### config.mk
export PLATFORM = ihp-sg13g2
export DESIGN_NAME = alu_step_sequencer_flat
export DESIGN_NICKNAME = d
export VERILOG_FILES = /design/src/rtl/alu_step_sequencer_if.sv /design/src/rtl/alu_step_sequencer.sv /design/src/flat_wrapper.sv
export SDC_FILE = /design/constraint.sdc
export NUM_CORES = 1
export LEC_CHECK = 0
export ABC_AREA = 1
export BUFFER_PORTS_ARGS = -buffer_cell sg13g2_buf_2
export CELL_PAD_IN_SITES_DETAIL_PLACEMENT = 0
export CELL_PAD_IN_SITES_GLOBAL_PLACEMENT = 1
export CORE_MARGIN = 25
export CORE_UTILIZATION = 30
export DETAILED_ROUTE_END_ITERATION = 10
export GPL_ROUTABILITY_DRIVEN = 0
export PLACE_DENSITY_LB_ADDON = 0.1
export SETUP_SLACK_MARGIN = 0.1
export SYNTH_ARGS = -nofsm -noshare
export SYNTH_HDL_FRONTEND = slang
export SYNTH_SLANG_ARGS = --single-unit
### constraint.sdc
create_clock -name clock -period 1.7 [get_ports clock]
set_input_delay 0.425 -clock clock [delete_from_list [all_inputs] [get_ports clock]]
set_output_delay 0.425 -clock clock [all_outputs]
set_load 0.01 [all_outputs]
### src/rtl/alu_step_sequencer_if.sv
// Handshake and datapath-strobe bundle between the step sequencer and its datapath/requester.
interface alu_step_sequencer_if #(
   parameter int unsigned DATA_W = 32,
   parameter int unsigned NREG   = 16
);
   logic              start;
   logic              continuous;
   logic              mem_ready;
   logic [DATA_W-1:0] ir;

   logic              pc_out;
   logic              mar_in;
   logic              inc_pc;
   logic              zlow_in;
   logic              zlow_out;
   logic              pc_in;
   logic              read;
   logic              mdr_in;
   logic              mdr_out;
   logic              ir_in;
   logic              y_in;
   logic [NREG-1:0]   reg_out;
   logic [NREG-1:0]   reg_in;
   logic [4:0]        alu_op;
   logic              busy;
   logic              done;
   logic              err;
   logic [2:0]        step;

   // Requester/datapath side: issues commands, observes strobes.
   modport master (
      output start, continuous, mem_ready, ir,
      input  pc_out, mar_in, inc_pc, zlow_in, zlow_out, pc_in, read, mdr_in, mdr_out,
             ir_in, y_in, reg_out, reg_in, alu_op, busy, done, err, step
   );

   // Sequencer side.
   modport slave (
      input  start, continuous, mem_ready, ir,
      output pc_out, mar_in, inc_pc, zlow_in, zlow_out, pc_in, read, mdr_in, mdr_out,
             ir_in, y_in, reg_out, reg_in, alu_op, busy, done, err, step
   );
endinterface

### src/rtl/alu_step_sequencer.sv
// Fetch/execute step sequencer for a three-register ALU instruction:
// IDLE -> T0 (fetch addr) -> T1 (memory wait) -> T2 (IR load) -> T3/T4 (operands) -> T5 (writeback).
module alu_step_sequencer #(
   parameter int unsigned DATA_W      = 32,
   parameter int unsigned NREG        = 16,
   parameter int unsigned LAST_ALU_OP = 11,
   parameter int unsigned WAIT_MAX    = 15
) (
   input logic                 clock,
   input logic                 clear,
   alu_step_sequencer_if.slave bus
);
   localparam int unsigned RW = (NREG > 1) ? $clog2(NREG) : 1;
   localparam int unsigned WW = (WAIT_MAX > 0) ? $clog2(WAIT_MAX + 1) : 1;

   typedef enum logic [2:0] {
      S_IDLE = 3'd0,
      S_T0   = 3'd1,
      S_T1   = 3'd2,
      S_T2   = 3'd3,
      S_T3   = 3'd4,
      S_T4   = 3'd5,
      S_T5   = 3'd6,
      S_ERR  = 3'd7
   } state_t;

   state_t          r_state;
   state_t          w_next;
   logic [WW-1:0]   r_wait;

   logic [4:0]      w_opcode;
   logic [RW-1:0]   w_ra;
   logic [RW-1:0]   w_rb;
   logic [RW-1:0]   w_rc;
   logic            w_bad_op;
   logic            w_wait_max;
   logic [NREG-1:0] w_ra_hot;
   logic [NREG-1:0] w_rb_hot;
   logic [NREG-1:0] w_rc_hot;
   logic            w_unused_ir;

   assign w_opcode    = bus.ir[DATA_W-1 -: 5];
   assign w_ra        = bus.ir[DATA_W-6 -: RW];
   assign w_rb        = bus.ir[DATA_W-6-RW -: RW];
   assign w_rc        = bus.ir[DATA_W-6-2*RW -: RW];
   assign w_bad_op    = (32'(w_opcode) > LAST_ALU_OP);
   assign w_wait_max  = (32'(r_wait) == WAIT_MAX);
   assign w_unused_ir = ^bus.ir;

   // Register-field decoders; an index at or above NREG simply selects nothing.
   always_comb begin
      w_ra_hot = '0;
      w_rb_hot = '0;
      w_rc_hot = '0;
      for (int unsigned i = 0; i < NREG; i++) begin
         w_ra_hot[i] = (32'(w_ra) == i);
         w_rb_hot[i] = (32'(w_rb) == i);
         w_rc_hot[i] = (32'(w_rc) == i);
      end
   end

   // State register.
   always_ff @(posedge clock or negedge clear) begin
      if (!clear) r_state <= S_IDLE;
      else        r_state <= w_next;
   end

   // T1 wait counter: counts cycles without mem_ready, zero outside T1 so every T1 entry starts at 0.
   always_ff @(posedge clock or negedge clear) begin
      if (!clear)                                 r_wait <= '0;
      else if (r_state == S_T1 && !bus.mem_ready) r_wait <= r_wait + 1'b1;
      else                                        r_wait <= '0;
   end

   // Next-state logic.
   always_comb begin
      w_next = r_state;
      case (r_state)
         S_IDLE: if (bus.start) w_next = S_T0;
         S_T0:   w_next = S_T1;
         S_T1: begin
            if (bus.mem_ready)   w_next = S_T2;
            else if (w_wait_max) w_next = S_ERR;
         end
         S_T2:   w_next = S_T3;
         S_T3:   w_next = w_bad_op ? S_ERR : S_T4;
         S_T4:   w_next = S_T5;
         S_T5:   w_next = bus.continuous ? S_T0 : S_IDLE;
         S_ERR:  if (bus.start) w_next = S_IDLE;
         default: w_next = S_IDLE;
      endcase
   end

   // Output decode: Moore on state, except the T1 exit strobes which follow mem_ready.
   always_comb begin
      bus.pc_out   = 1'b0;
      bus.mar_in   = 1'b0;
      bus.inc_pc   = 1'b0;
      bus.zlow_in  = 1'b0;
      bus.zlow_out = 1'b0;
      bus.pc_in    = 1'b0;
      bus.read     = 1'b0;
      bus.mdr_in   = 1'b0;
      bus.mdr_out  = 1'b0;
      bus.ir_in    = 1'b0;
      bus.y_in     = 1'b0;
      bus.reg_out  = '0;
      bus.reg_in   = '0;
      bus.alu_op   = '0;
      bus.done     = 1'b0;
      bus.err      = (r_state == S_ERR);
      bus.busy     = (r_state != S_IDLE) && (r_state != S_ERR);
      bus.step     = r_state;
      case (r_state)
         S_T0: begin
            bus.pc_out  = 1'b1;
            bus.mar_in  = 1'b1;
            bus.inc_pc  = 1'b1;
            bus.zlow_in = 1'b1;
         end
         S_T1: begin
            bus.read     = 1'b1;
            bus.mdr_in   = 1'b1;
            bus.zlow_out = bus.mem_ready;
            bus.pc_in    = bus.mem_ready;
         end
         S_T2: begin
            bus.mdr_out = 1'b1;
            bus.ir_in   = 1'b1;
         end
         S_T3: begin
            if (!w_bad_op) begin
               bus.reg_out = w_rb_hot;
               bus.y_in    = 1'b1;
            end
         end
         S_T4: begin
            bus.reg_out = w_rc_hot;
            bus.zlow_in = 1'b1;
            bus.alu_op  = w_opcode;
         end
         S_T5: begin
            bus.zlow_out = 1'b1;
            bus.reg_in   = w_ra_hot;
            bus.done     = 1'b1;
         end
         default: ;
      endcase
   end
endmodule

### src/flat_wrapper.sv
// flat-port wrapper written by rule: the top's interface ports become plain ports
module alu_step_sequencer_flat 
#(
   parameter int unsigned DATA_W      = 32,
   parameter int unsigned NREG        = 16,
   parameter int unsigned LAST_ALU_OP = 11,
   parameter int unsigned WAIT_MAX    = 15
)
  (clock, clear, bus_start, bus_continuous, bus_mem_ready, bus_ir, bus_pc_out, bus_mar_in, bus_inc_pc, bus_zlow_in, bus_zlow_out, bus_pc_in, bus_read, bus_mdr_in, bus_mdr_out, bus_ir_in, bus_y_in, bus_reg_out, bus_reg_in, bus_alu_op, bus_busy, bus_done, bus_err, bus_step);
  alu_step_sequencer_if #(.DATA_W(DATA_W), .NREG(NREG)) bus_i ();
  input logic clock;
  input logic clear;
  input wire logic [$bits(bus_i.start)-1:0] bus_start;
  input wire logic [$bits(bus_i.continuous)-1:0] bus_continuous;
  input wire logic [$bits(bus_i.mem_ready)-1:0] bus_mem_ready;
  input wire logic [$bits(bus_i.ir)-1:0] bus_ir;
  output wire logic [$bits(bus_i.pc_out)-1:0] bus_pc_out;
  output wire logic [$bits(bus_i.mar_in)-1:0] bus_mar_in;
  output wire logic [$bits(bus_i.inc_pc)-1:0] bus_inc_pc;
  output wire logic [$bits(bus_i.zlow_in)-1:0] bus_zlow_in;
  output wire logic [$bits(bus_i.zlow_out)-1:0] bus_zlow_out;
  output wire logic [$bits(bus_i.pc_in)-1:0] bus_pc_in;
  output wire logic [$bits(bus_i.read)-1:0] bus_read;
  output wire logic [$bits(bus_i.mdr_in)-1:0] bus_mdr_in;
  output wire logic [$bits(bus_i.mdr_out)-1:0] bus_mdr_out;
  output wire logic [$bits(bus_i.ir_in)-1:0] bus_ir_in;
  output wire logic [$bits(bus_i.y_in)-1:0] bus_y_in;
  output wire logic [$bits(bus_i.reg_out)-1:0] bus_reg_out;
  output wire logic [$bits(bus_i.reg_in)-1:0] bus_reg_in;
  output wire logic [$bits(bus_i.alu_op)-1:0] bus_alu_op;
  output wire logic [$bits(bus_i.busy)-1:0] bus_busy;
  output wire logic [$bits(bus_i.done)-1:0] bus_done;
  output wire logic [$bits(bus_i.err)-1:0] bus_err;
  output wire logic [$bits(bus_i.step)-1:0] bus_step;
  assign bus_i.start = bus_start;
  assign bus_i.continuous = bus_continuous;
  assign bus_i.mem_ready = bus_mem_ready;
  assign bus_i.ir = bus_ir;
  assign bus_pc_out = bus_i.pc_out;
  assign bus_mar_in = bus_i.mar_in;
  assign bus_inc_pc = bus_i.inc_pc;
  assign bus_zlow_in = bus_i.zlow_in;
  assign bus_zlow_out = bus_i.zlow_out;
  assign bus_pc_in = bus_i.pc_in;
  assign bus_read = bus_i.read;
  assign bus_mdr_in = bus_i.mdr_in;
  assign bus_mdr_out = bus_i.mdr_out;
  assign bus_ir_in = bus_i.ir_in;
  assign bus_y_in = bus_i.y_in;
  assign bus_reg_out = bus_i.reg_out;
  assign bus_reg_in = bus_i.reg_in;
  assign bus_alu_op = bus_i.alu_op;
  assign bus_busy = bus_i.busy;
  assign bus_done = bus_i.done;
  assign bus_err = bus_i.err;
  assign bus_step = bus_i.step;
  alu_step_sequencer #(.DATA_W(DATA_W), .NREG(NREG), .LAST_ALU_OP(LAST_ALU_OP), .WAIT_MAX(WAIT_MAX)) u_core (.clock(clock), .clear(clear), .bus(bus_i));
endmodule
# == After elaboration in Yosys (flattened, before gate mapping) ==
# Cells that the tools add are included.
# word_totals
reg_bits,7
inputBits,37
output_inout_bits,54
# classes
addsub,1
n_lt_le_gt_ge,1
eq_ne,57
mux,21
reduce_logical,10
# ops
cell,n
$eq 4x4->1 const B,25
$eq 4x3->1 const B,12
$mux 16,2
$pmux 16 s2,1
$eq 4x2->1 const B,6
$pmux 3 s8,1
$eq 3x3->1 const B,4
$eq 4x1->1 const B,3
$logic_not 4->1,3
$mux 3,4
$mux 1,9
$eq 3x2->1 const B,2
$gt 5x4->1 const B,1
$mux 5,1
$add 4x1->4 const B,1
$mux 4,1
$ne 2x2->1 const B,2
$eq 3x1->1 const B,1
$logic_not 3->1,1
$ne 3x2->1 const B,1
$ne 3x3->1 const B,1
$reduce_and 3->1,1
$reduce_bool 3->1,1
$logic_and 1x1->1,2
4 further kinds,4

# == Depth between registers and ports, before layout ==
# Gate-level depths: netlist of run 1.
# depth
word_depth,4
ltp_mapped,8
depth_no_buf,7

# == Worst setup path after synthesis of run 1 ==
# No wires, ideal clock.
# synth_timing
path_kind,input to output
from,in bus_ir[31]
to,out bus_reg_out[10]
arrival_time_ns,0.940
required_ns,1.275
path_slack_ns,0.335
cell_stages,6
path_buffers,1
path_cell_list,inv_1 > nand2_1 > nor2_2 > buf_8 > nand4_1 > nand2_1
# synth_between
elab_chain_cells,3
# synth_rtl
item,line,rtl
start: declaration,flat_wrapper.sv:16,input wire logic [$bits(bus_i.ir)-1:0] bus_ir;
$gt 5x4->1,alu_step_sequencer.sv:46,assign w_bad_op = (32'(w_opcode) > LAST_ALU_OP);
$mux 16,alu_step_sequencer.sv:132,if (!w_bad_op) begin
$pmux 16 s2,alu_step_sequencer.sv:114,case (r_state)
end: declaration,flat_wrapper.sv:28,output wire logic [$bits(bus_i.reg_out)-1:0] bus_reg_out;
# Every way passes these cells.

# == Worst setup path in the final report of run 1 ==
# layout_timing
from,in bus_ir[30]
to,out bus_reg_out[8]
# The elaborated chain is that of the path after synthesis.

==> results.toml, run 1 <==
[synthesis]
simple_gate_portion_of_the_synthesized_area_pct = 64.2
synthesis.yosys.warnings = 1
ys_seq_elements = 7
dominant_combinational_cell_family_by_area_after_synthesis = "simple AND/OR/NAND/NOR gates"
syn_nets = 208
area_of_the_mapped_netlist_um2 = 1800
largest_cells_by_area_after_synthesis = "dfrbpq_1, nand2_1, nand3_1, nor3_1, nand4_1"
multiplexer_share_of_the_synthesized_area_pct = 0
leading_area_contributor_after_synthesis = "dfrbpq_1"
synth-compound-area-share_pct = 0.504
synth-xor-area-share_pct = 0
yosysTopAreaCellShare_pct = 19.0
synth-seq-area-share_pct = 19.0
yosys.cell_types.count = 20
synth_cells = 171
syn_avg_cell_area_um2 = 10.5

[clock_tree]
ctsLongestPathBuffers = 2
clkTransAtPathRegs_ns = 0.03
postCtsHoldBufs = 0
h_tree_level_count = 1
worst_skew_pair.late_latency_ns = 0.16
cts_tree = "built"
clock_sink_count = 7
cts_made_buffers = 3
cts-root-buf = "buf_4"

[setup_path]
worstReg2RegEnd = "u_core.bus.step[2]"
critPathSlowestCell = "nand4_1"
arrival_ns = 1.13
required_ns = 1.27
r2r_setup_slack_ns = 0.64
crit_path_max_incr_delay_ns = 0.14
path_class = "input port to primary output"
rr_worst_depth = 7
timing.critical_path.max_delay_family = "simple AND/OR/NAND/NOR gates"
worst-path-max-fanout = 5
critical_path_buf_inv_count = 3
worstPathCellList = "buf_16 > nand2_2 > nand2_2 > nor2_2 > buf_2 > nand4_1 > nand2_1 > buf_2"
worstReg2RegStart = "u_core.bus.step[0]"
cp-end-kind = "primary output"
start_kind = "input port"

[detailed_routing]
routed-via-count = 1434
detail_route.drc_violations = 0
routedWlPerCell_um = 24.5
routed-wl-metal4_um = 143
drt_pre_antenna_iters = 4
dr.max_layer_used = "Metal4"
drtAntennaViolNets = 0
drt-vias-per-instance = 5.47
routed_wirelength_mm = 6.42
metal3_wirelength_mm = 2.30
detail_route.iter0.violations = 88
metal2Wirelength_mm = 3.98

[timing]
rsz_0062_raised_after_global_routing = "true"
final-hold-violation-count = 0
setup-violations-final = 0
drv_fanout = 0
maxClockFrequency_mhz = 643
tightest_slew_ns = 0.186
timing.setup.tns_ns = 0
min_tclk_post_route_ns = 1.56
timing.clock.skew_ns = 0.00131
final-max-slew-violation-count = 0
timing.final.crit_share_pct = 91.5
fin_worst_hold_slack_ns = 0.269
max-slew-margin-rel_pct = 92.6

[outcome]
outcome = "finished clean"

[placement]
hpwlAfterDp_mm = 5.38
placedInstanceArea_um2 = 2400
port-buffer-count = 75

[floorplanning]
die-width_um = 127
full_die_area_um2 = 16300
num_rows = 20
tap-cell-count = 0
boundaryPins = 91
fp.dieH_um = 127
initial_core_util_pct = 31.0
placeableCoreArea_um2 = 5810

[layout]
layout_commonest_cell = "buf_2"
drive_above_1_share_pct = 39.7
synthToLayoutAreaGrowth_pct = 47.3
final_nets = 300
antenna_cells = 0
finalInstanceArea_um2 = 2650
most-common-layout-cells = "buf_2, nand2_1, nand3_1, nor3_1, buf_1"

[run]
max_cap_violations = 0

[global_route]
global_route_wire_length_before_repair_mm = 9.22
grt.overflow.total = 0
globalRouteTotalUtil_pct = 5.07
grt_pass1_vias = 1314
grt_antenna_before_repair = 0
grt_max_degree = 9

[worst_hold_path]
worstHoldPathCells = 1
hold_start = "u_core.r_wait[0]"
min-delay-path-class = "flip-flop to flip-flop"
worstHoldEndpoint = "u_core.r_wait[0]"

[pwr]
internal_power_mw = 0.600
power.switching_mw = 0.409
share_seq_of_total_power_pct = 32.8
ir_drop_uv = 2280
pwr-share-comb_pct = 56.7
power.density_nw_per_um2 = 380
power.static_leakage_nw = 207
clkPwrFrac_pct = 10.4
power.share.switching_pct = 40.5
power groups by stage:
stage | sequential, mW | combinational (mW) | clock, mW
after floorplan | 0.321 | 0.380 | 0
after global placement | 0.330 | 0.522 | 0
after detailed placement | 0.330 | 0.532 | 0
after CTS | 0.330 | 0.539 | 0.106
after global routing | 0.339 | 0.649 | 0.115
final | 0.332 | 0.573 | 0.105
worst register-to-register path, stage delays in order, from the launching register on:
cell      delay (ns)
dfrbpq_1        0.24
buf_1           0.18
nand3_1         0.13
nand2_1         0.08
nand2_1         0.12
nand2_1         0.09
nand2_1         0.08
nand2_1         0.04
synth_stat cells:
cell type,n
buf_16,1
buf_2,1
nor2_2,4
nand2b_1,1
nand2_1,33
nor3_1,21
or2_1,1
nand3_1,24
buf_4,1
buf_1,8
o21ai_1,1
dfrbpq_1,7
nor3_2,4
nand2_2,4
inv_2,2
nand4_1,16
nor2_1,14
nor2b_1,7
buf_8,2
inv_1,19
cell type report:
type | count | area (µm²)
flip-flops and latches | 7 | 347
clock buffers | 3 | 43.5
fillers | 405 | 3150
multi-input cells | 130 | 1170
repair buffers | 100 | 960
clock inverters | 1 | 5.44
inverters | 21 | 125
how the worst max path moves through the flow:
stage / from / end / slack (ns) / cells past startpoint
2_1_floorplan: bus_ir[31] / bus_reg_out[10] / 0.34 / 6
3_3_place_gp: bus_ir[31] / bus_reg_out[9] / 0.06 / 8
3_5_place_dp: bus_ir[29] / bus_reg_out[13] / 0.04 / 8
4_1_cts: bus_ir[29] / bus_reg_out[8] / 0.12 / 8
5_1_grt: u_core.bus.step[2] / bus_reg_in[13] / 0.06 / 6
6_report: bus_ir[30] / bus_reg_out[8] / 0.14 / 8
layer usage:
metal / global-route usage, % / up-vias
Metal3: 6.65 / 37
Metal5: 0 / -
Metal4: 0 / 0
Metal2: 14.6 / 643
Metal1: - / 754
sequential cells by signal, indices dropped and copies added (netlist names):
name             cells
u_core.r_wait        4
u_core.bus.step      3
metrics by stage:
step	power, mW	setup WS [ns]	util, %	instances
finish	1.01	0.145	45.7	262
global route	1.10	0.0639	45.7	262
CTS	0.976	0.119	42.4	251
detailed placement	0.862	0.0394	41.3	245
global placement	0.852	0.0631	41.3	245
floorplan	0.701	0.335	-	171
what timing repair did:
item,CTS,global route
setup buffers,2,11
gates cloned,0,0
setup endpoints to repair,16,32
pin swaps,1,13
gates resized for setup,2,10
cell families after synthesis:
logic type	Yosys count
AOI/OAI and AO/OA	1
buffers and inverters	34
and+or+nand+nor	129
DFF	7
No activity file was read; power rests on OpenSTA's default activity.
==> inputs of run 2 (changes only) <==
==> constraint.sdc (replaced) <==
create_clock -name clock -period 1.7 [get_ports clock]
set_input_delay 0.255 -clock clock [delete_from_list [all_inputs] [get_ports clock]]
set_output_delay 0.255 -clock clock [all_outputs]
set_load 0.01 [all_outputs]
==> results.toml, run 2 (synthesis gave the netlist of run 1 again) <==
[floorplanning]
fp.dieH_um = 127
die-width_um = 127
placeableCoreArea_um2 = 5810
full_die_area_um2 = 16300
initial_core_util_pct = 31.0
num_rows = 20
tap-cell-count = 0
boundaryPins = 91

[global_route]
grt_pass1_vias = 1298
grt.overflow.total = 0
grt_max_degree = 9
gr-usage-metal3_pct = 6.49
globalRouteTotalUtil_pct = 4.96
grt_busiest_layer = "Metal2"
metal2_track_utilization_from_global_routing_pct = 14.1
grt_use_metal4_pct = 0.175
global_route_wire_length_before_repair_mm = 8.97
grt_antenna_before_repair = 0

[placement]
place.detailed.instances = 245
port-buffer-count = 75
hpwlAfterDp_mm = 5.24

[pwr]
power.static_leakage_nw = 215
ir_drop_uv = 3010
total_power_mw = 0.951
power.density_nw_per_um2 = 389

[setup_path]
critPathSlowestCell = "dfrbpq_1"
required_ns = 1.44
worstPathCellList = "inv_1 > nor2_2 > nand2_2 > nor3_2 > nand3_1 > nand2_1 > buf_2"
arrival_ns = 1.20
crit_path_max_incr_delay_ns = 0.28
start_kind = "flip-flop"
path_class = "flip-flop to primary output"
cp-end-kind = "primary output"
worst-path-max-fanout = 8

[detailed_routing]
detail_route.iter0.violations = 70
routed-via-count = 1330
routedWlPerCell_um = 24.2
metal3_wirelength_mm = 2.23
metal2Wirelength_mm = 3.68
detail_route.drc_violations = 0
drt_pre_antenna_iters = 4
drt-vias-per-instance = 5.34
routed_wirelength_mm = 6.02
routed-wl-metal4_um = 117
drtAntennaViolNets = 0

[layout]
final_nets = 287
antenna_cells = 0
layout.cells.non_filler = 249
largest-register = "u_core.r_wait"
largest_reg_flops = 4
fillerInstances = 422
most-common-layout-cells = "buf_2, nand2_1, nand3_1, nor3_1, inv_1"
layout_commonest_cell = "buf_2"
synthToLayoutAreaGrowth_pct = 35.6
drive_above_1_share_pct = 36.9

[clock_tree]
cts-root-buf = "buf_4"
cts_post_setup_buffers_inserted = 0
post_cts.resized_instances = 0
clkTransAtPathRegs_ns = 0.03
cts_made_buffers = 3
h_tree_level_count = 1
cts_tree = "built"
clock_sink_count = 7
worst_skew_pair.late_latency_ns = 0.16
postCtsHoldBufs = 0
ctsLongestPathBuffers = 2

[timing]
fin_worst_hold_slack_ns = 0.269
drv_fanout = 0
rsz_0062_raised_after_global_routing = "false"
timing.setup.tns_ns = 0
setup-violations-final = 0
final-hold-violation-count = 0
min_tclk_post_route_ns = 1.46
final-max-slew-violation-count = 0
timing.clock.skew_ns = 0.00127
timing.final.crit_share_pct = 85.7
max-slew-margin-rel_pct = 92.7
tightest_slew_ns = 0.183
maxClockFrequency_mhz = 686

[worst_hold_path]
min-delay-path-class = "flip-flop to flip-flop"

[outcome]
outcome = "finished clean"

[run]
max_cap_violations = 0
==> run 2: critical path, delay by kind of cell (launching register included) <==
kind,cells,cell delay (ns)
flops,1,0.28
simple gates,5,0.53
buf+inv,2,0.22
==> run 2: layer usage <==
| layer | vias up | part of all wire [%] |
|---|---|---|
| Metal4 | 0 | 1.9 |
| Metal3 | 24 | 37 |
| Metal1 | 729 | - |
| Metal2 | 577 | 61 |
| Metal5 | - | 0 |
==> run 2: layout make-up <==
| type | count | area (µm²) | share of cell area [%] |
|---|---|---|---|
| clock buffer | 3 | 43.5 | 1.78 |
| clock inverter | 1 | 5.44 | 0.223 |
| inverter | 21 | 118 | 4.83 |
| multi-input combinational | 130 | 1170 | 47.7 |
| sequential | 7 | 343 | 14.0 |
| timing repair buffer | 87 | 767 | 31.4 |
==> run 2: final timing paths <==
| check | from | endpoint | slack (ns) | depth (start not counted) |
|---|---|---|---|---|
| worst max-delay path | u_core.bus.step[2] | bus_reg_out[11] | 0.24 | 7 |
| worst min-delay path | u_core.r_wait[0] | u_core.r_wait[0] | 0.27 | 1 |
| worst max register to register | u_core.bus.step[1] | u_core.bus.step[0] | 0.58 | 7 |
| worst min register to register | u_core.r_wait[0] | u_core.r_wait[0] | 0.27 | 1 |
| max in group asynchronous | clear | u_core.r_wait[2] | 1.34 | 1 |
| min in group asynchronous | clear | u_core.r_wait[3] | 0.34 | 1 |
==> run 2: per-stage QoR <==
stage	util, %	area, µm²	setup WS (ns)
5_1_grt	42.1	2440	0.113
3_5_place_dp	41.3	2400	0.392
2_1_floorplan	-	1800	0.615
3_3_place_gp	41.3	2400	0.433
6_report	42.1	2440	0.243
4_1_cts	42.1	2440	0.240
==> run 2: where the power goes <==
| part | total, mW | internal, mW | switching, mW |
|---|---|---|---|
| registers | 0.329 | 0.284 | 0.0445 |
| logic | 0.517 | 0.208 | 0.309 |
| clock network | 0.105 | 0.0661 | 0.0389 |
| total | 0.951 | 0.558 | 0.393 |
==> inputs of run 3 (changes only) <==
- CORE_UTILIZATION: 30 -> 25
- clock period: 1.7 -> 1.2 ns (I/O delays scaled with it)
==> results.toml, run 3 (synthesis gave the netlist of run 1 again) <==
[timing]
timing.setup.tns_ns = 0
timing.final.crit_share_pct = 99.2
tightest_slew_ns = 0.182
timing.clock.skew_ns = 0.000991
maxClockFrequency_mhz = 840
final_critical_path_setup_slack_ns = 0.00984
min_tclk_post_route_ns = 1.19
rsz_0062_raised_after_global_routing = "true"
max-slew-margin-rel_pct = 92.7
drv_fanout = 0
final-max-slew-violation-count = 0
final-hold-violation-count = 0
setup-violations-final = 0

[floorplanning]
tap-cell-count = 0
full_die_area_um2 = 18200
fp.dieH_um = 135
placeableCoreArea_um2 = 6990
initial_core_util_pct = 25.8
die-width_um = 135
num_rows = 22
boundaryPins = 91

[detailed_routing]
drt-vias-per-instance = 4.99
routed_wirelength_mm = 6.14
routedWlPerCell_um = 23.0
detail_route.drc_violations = 0
drt_pre_antenna_iters = 4
routed-via-count = 1333
drtAntennaViolNets = 0
detail_route.iter0.violations = 54

[layout]
layout_commonest_cell = "buf_2"
antenna_cells = 0
finalInstanceArea_um2 = 2670
largest-register = "u_core.r_wait"
post-route-util_pct = 38.3
drive_above_1_share_pct = 41.6
most-common-layout-cells = "buf_2, nand2_1, nand3_1, buf_1, inv_1"
largest_reg_flops = 4
synthToLayoutAreaGrowth_pct = 48.3
fillerInstances = 495
final_nets = 305

[clock_tree]
h_tree_level_count = 1
worst_skew_pair.late_latency_ns = 0.16
postCtsHoldBufs = 0
cts-root-buf = "buf_4"
clock_sink_count = 7
ctsLongestPathBuffers = 2
clkTransAtPathRegs_ns = 0.03
cts_made_buffers = 3
cts_tree = "built"

[setup_path]
worst-path-max-fanout = 5
cp-end-kind = "primary output"
rr_worst_depth = 7
arrival_ns = 1.01
worstReg2RegStart = "u_core.bus.step[1]"
start_kind = "flip-flop"
worstReg2RegEnd = "u_core.bus.step[0]"
path_class = "flip-flop to primary output"
r2r_setup_slack_ns = 0.18
required_ns = 1.02

[pwr]
ir_drop_uv = 3660
power.static_leakage_nw = 278
total_power_mw = 1.47
power.density_nw_per_um2 = 551

[run]
max_cap_violations = 0

[placement]
hpwlAfterDp_mm = 5.26
placedInstanceArea_um2 = 2420
port-buffer-count = 75
dpl_worst_slack_ns = 0.101

[global_route]
grt_antenna_before_repair = 0
global_route_wire_length_before_repair_mm = 8.72
grt_pass1_vias = 1300
globalRouteTotalUtil_pct = 4.36
grt.overflow.total = 0
grt_max_degree = 9

[worst_hold_path]
min-delay-path-class = "input port to async pin"

[outcome]
outcome = "finished clean"
[run 3: cell types whose count changed in the layout (fill, tap and decap cells not counted), sizes merged]
cell,delta
buf,+18
[run 3: layout make-up]
type                       instances  area (µm²)  area share, %
clock buffer                       3        43.5           1.63
inverter                          21         120           4.48
multi-input combinational        130        1200           45.0
sequential                         7         348           13.0
timing repair buffer             105         953           35.6
clock inverter                     1        5.44          0.204
[run 3: how the worst max path moves through the flow]
stage	slack [ns]	start	depth (start not counted)	to
finish	0.01	u_core.bus.step[2]	7	bus_reg_out[4]
floorplan	0.19	u_core.bus.step[2]	6	bus_reg_out[0]
global placement	0.09	bus_ir[29]	8	bus_reg_out[8]
detailed placement	0.10	bus_ir[29]	8	bus_reg_out[11]
CTS	-0.02	u_core.bus.step[2]	7	bus_reg_out[4]
global route	-0.06	u_core.bus.step[2]	7	bus_reg_out[8]
[run 3: per-layer routing]
metal / wire, µm / track usage, % / vias to the layer above
Metal2: 3830 / 12.1 / 566
Metal1: - / - / 763
Metal3: 2300 / 6.06 / 4
Metal4: 16 / 0 / 0
Metal5: 0 / 0 / -
[run 3: worst max-delay path, stage by stage (launching register included)]
cell	delay, ns
dfrbpq_2	0.21
inv_2	0.04
nor2_2	0.07
nand2_2	0.11
nor3_2	0.14
nand3_1	0.13
nand2_1	0.06
buf_2	0.09
[run 3: metrics by stage]
stage          cells  hold WS, ns
6_report         267        0.262
5_1_grt          267        0.259
4_1_cts          259        0.263
3_5_place_dp     249        0.263
3_3_place_gp     249        0.262
2_1_floorplan    171        0.245
[run 3: report_power, final]
part / internal [mW] / switching, mW
logic: 0.384 / 0.478
clock network: 0.0937 / 0.0540
registers: 0.413 / 0.0511
total: 0.890 / 0.583
[run 3: timing repair]
item	CTS	global route
endpoints found under the setup margin	47	50
resized for setup	7	9
setup buffers	6	8
pin swaps	6	7
cloned	0	0
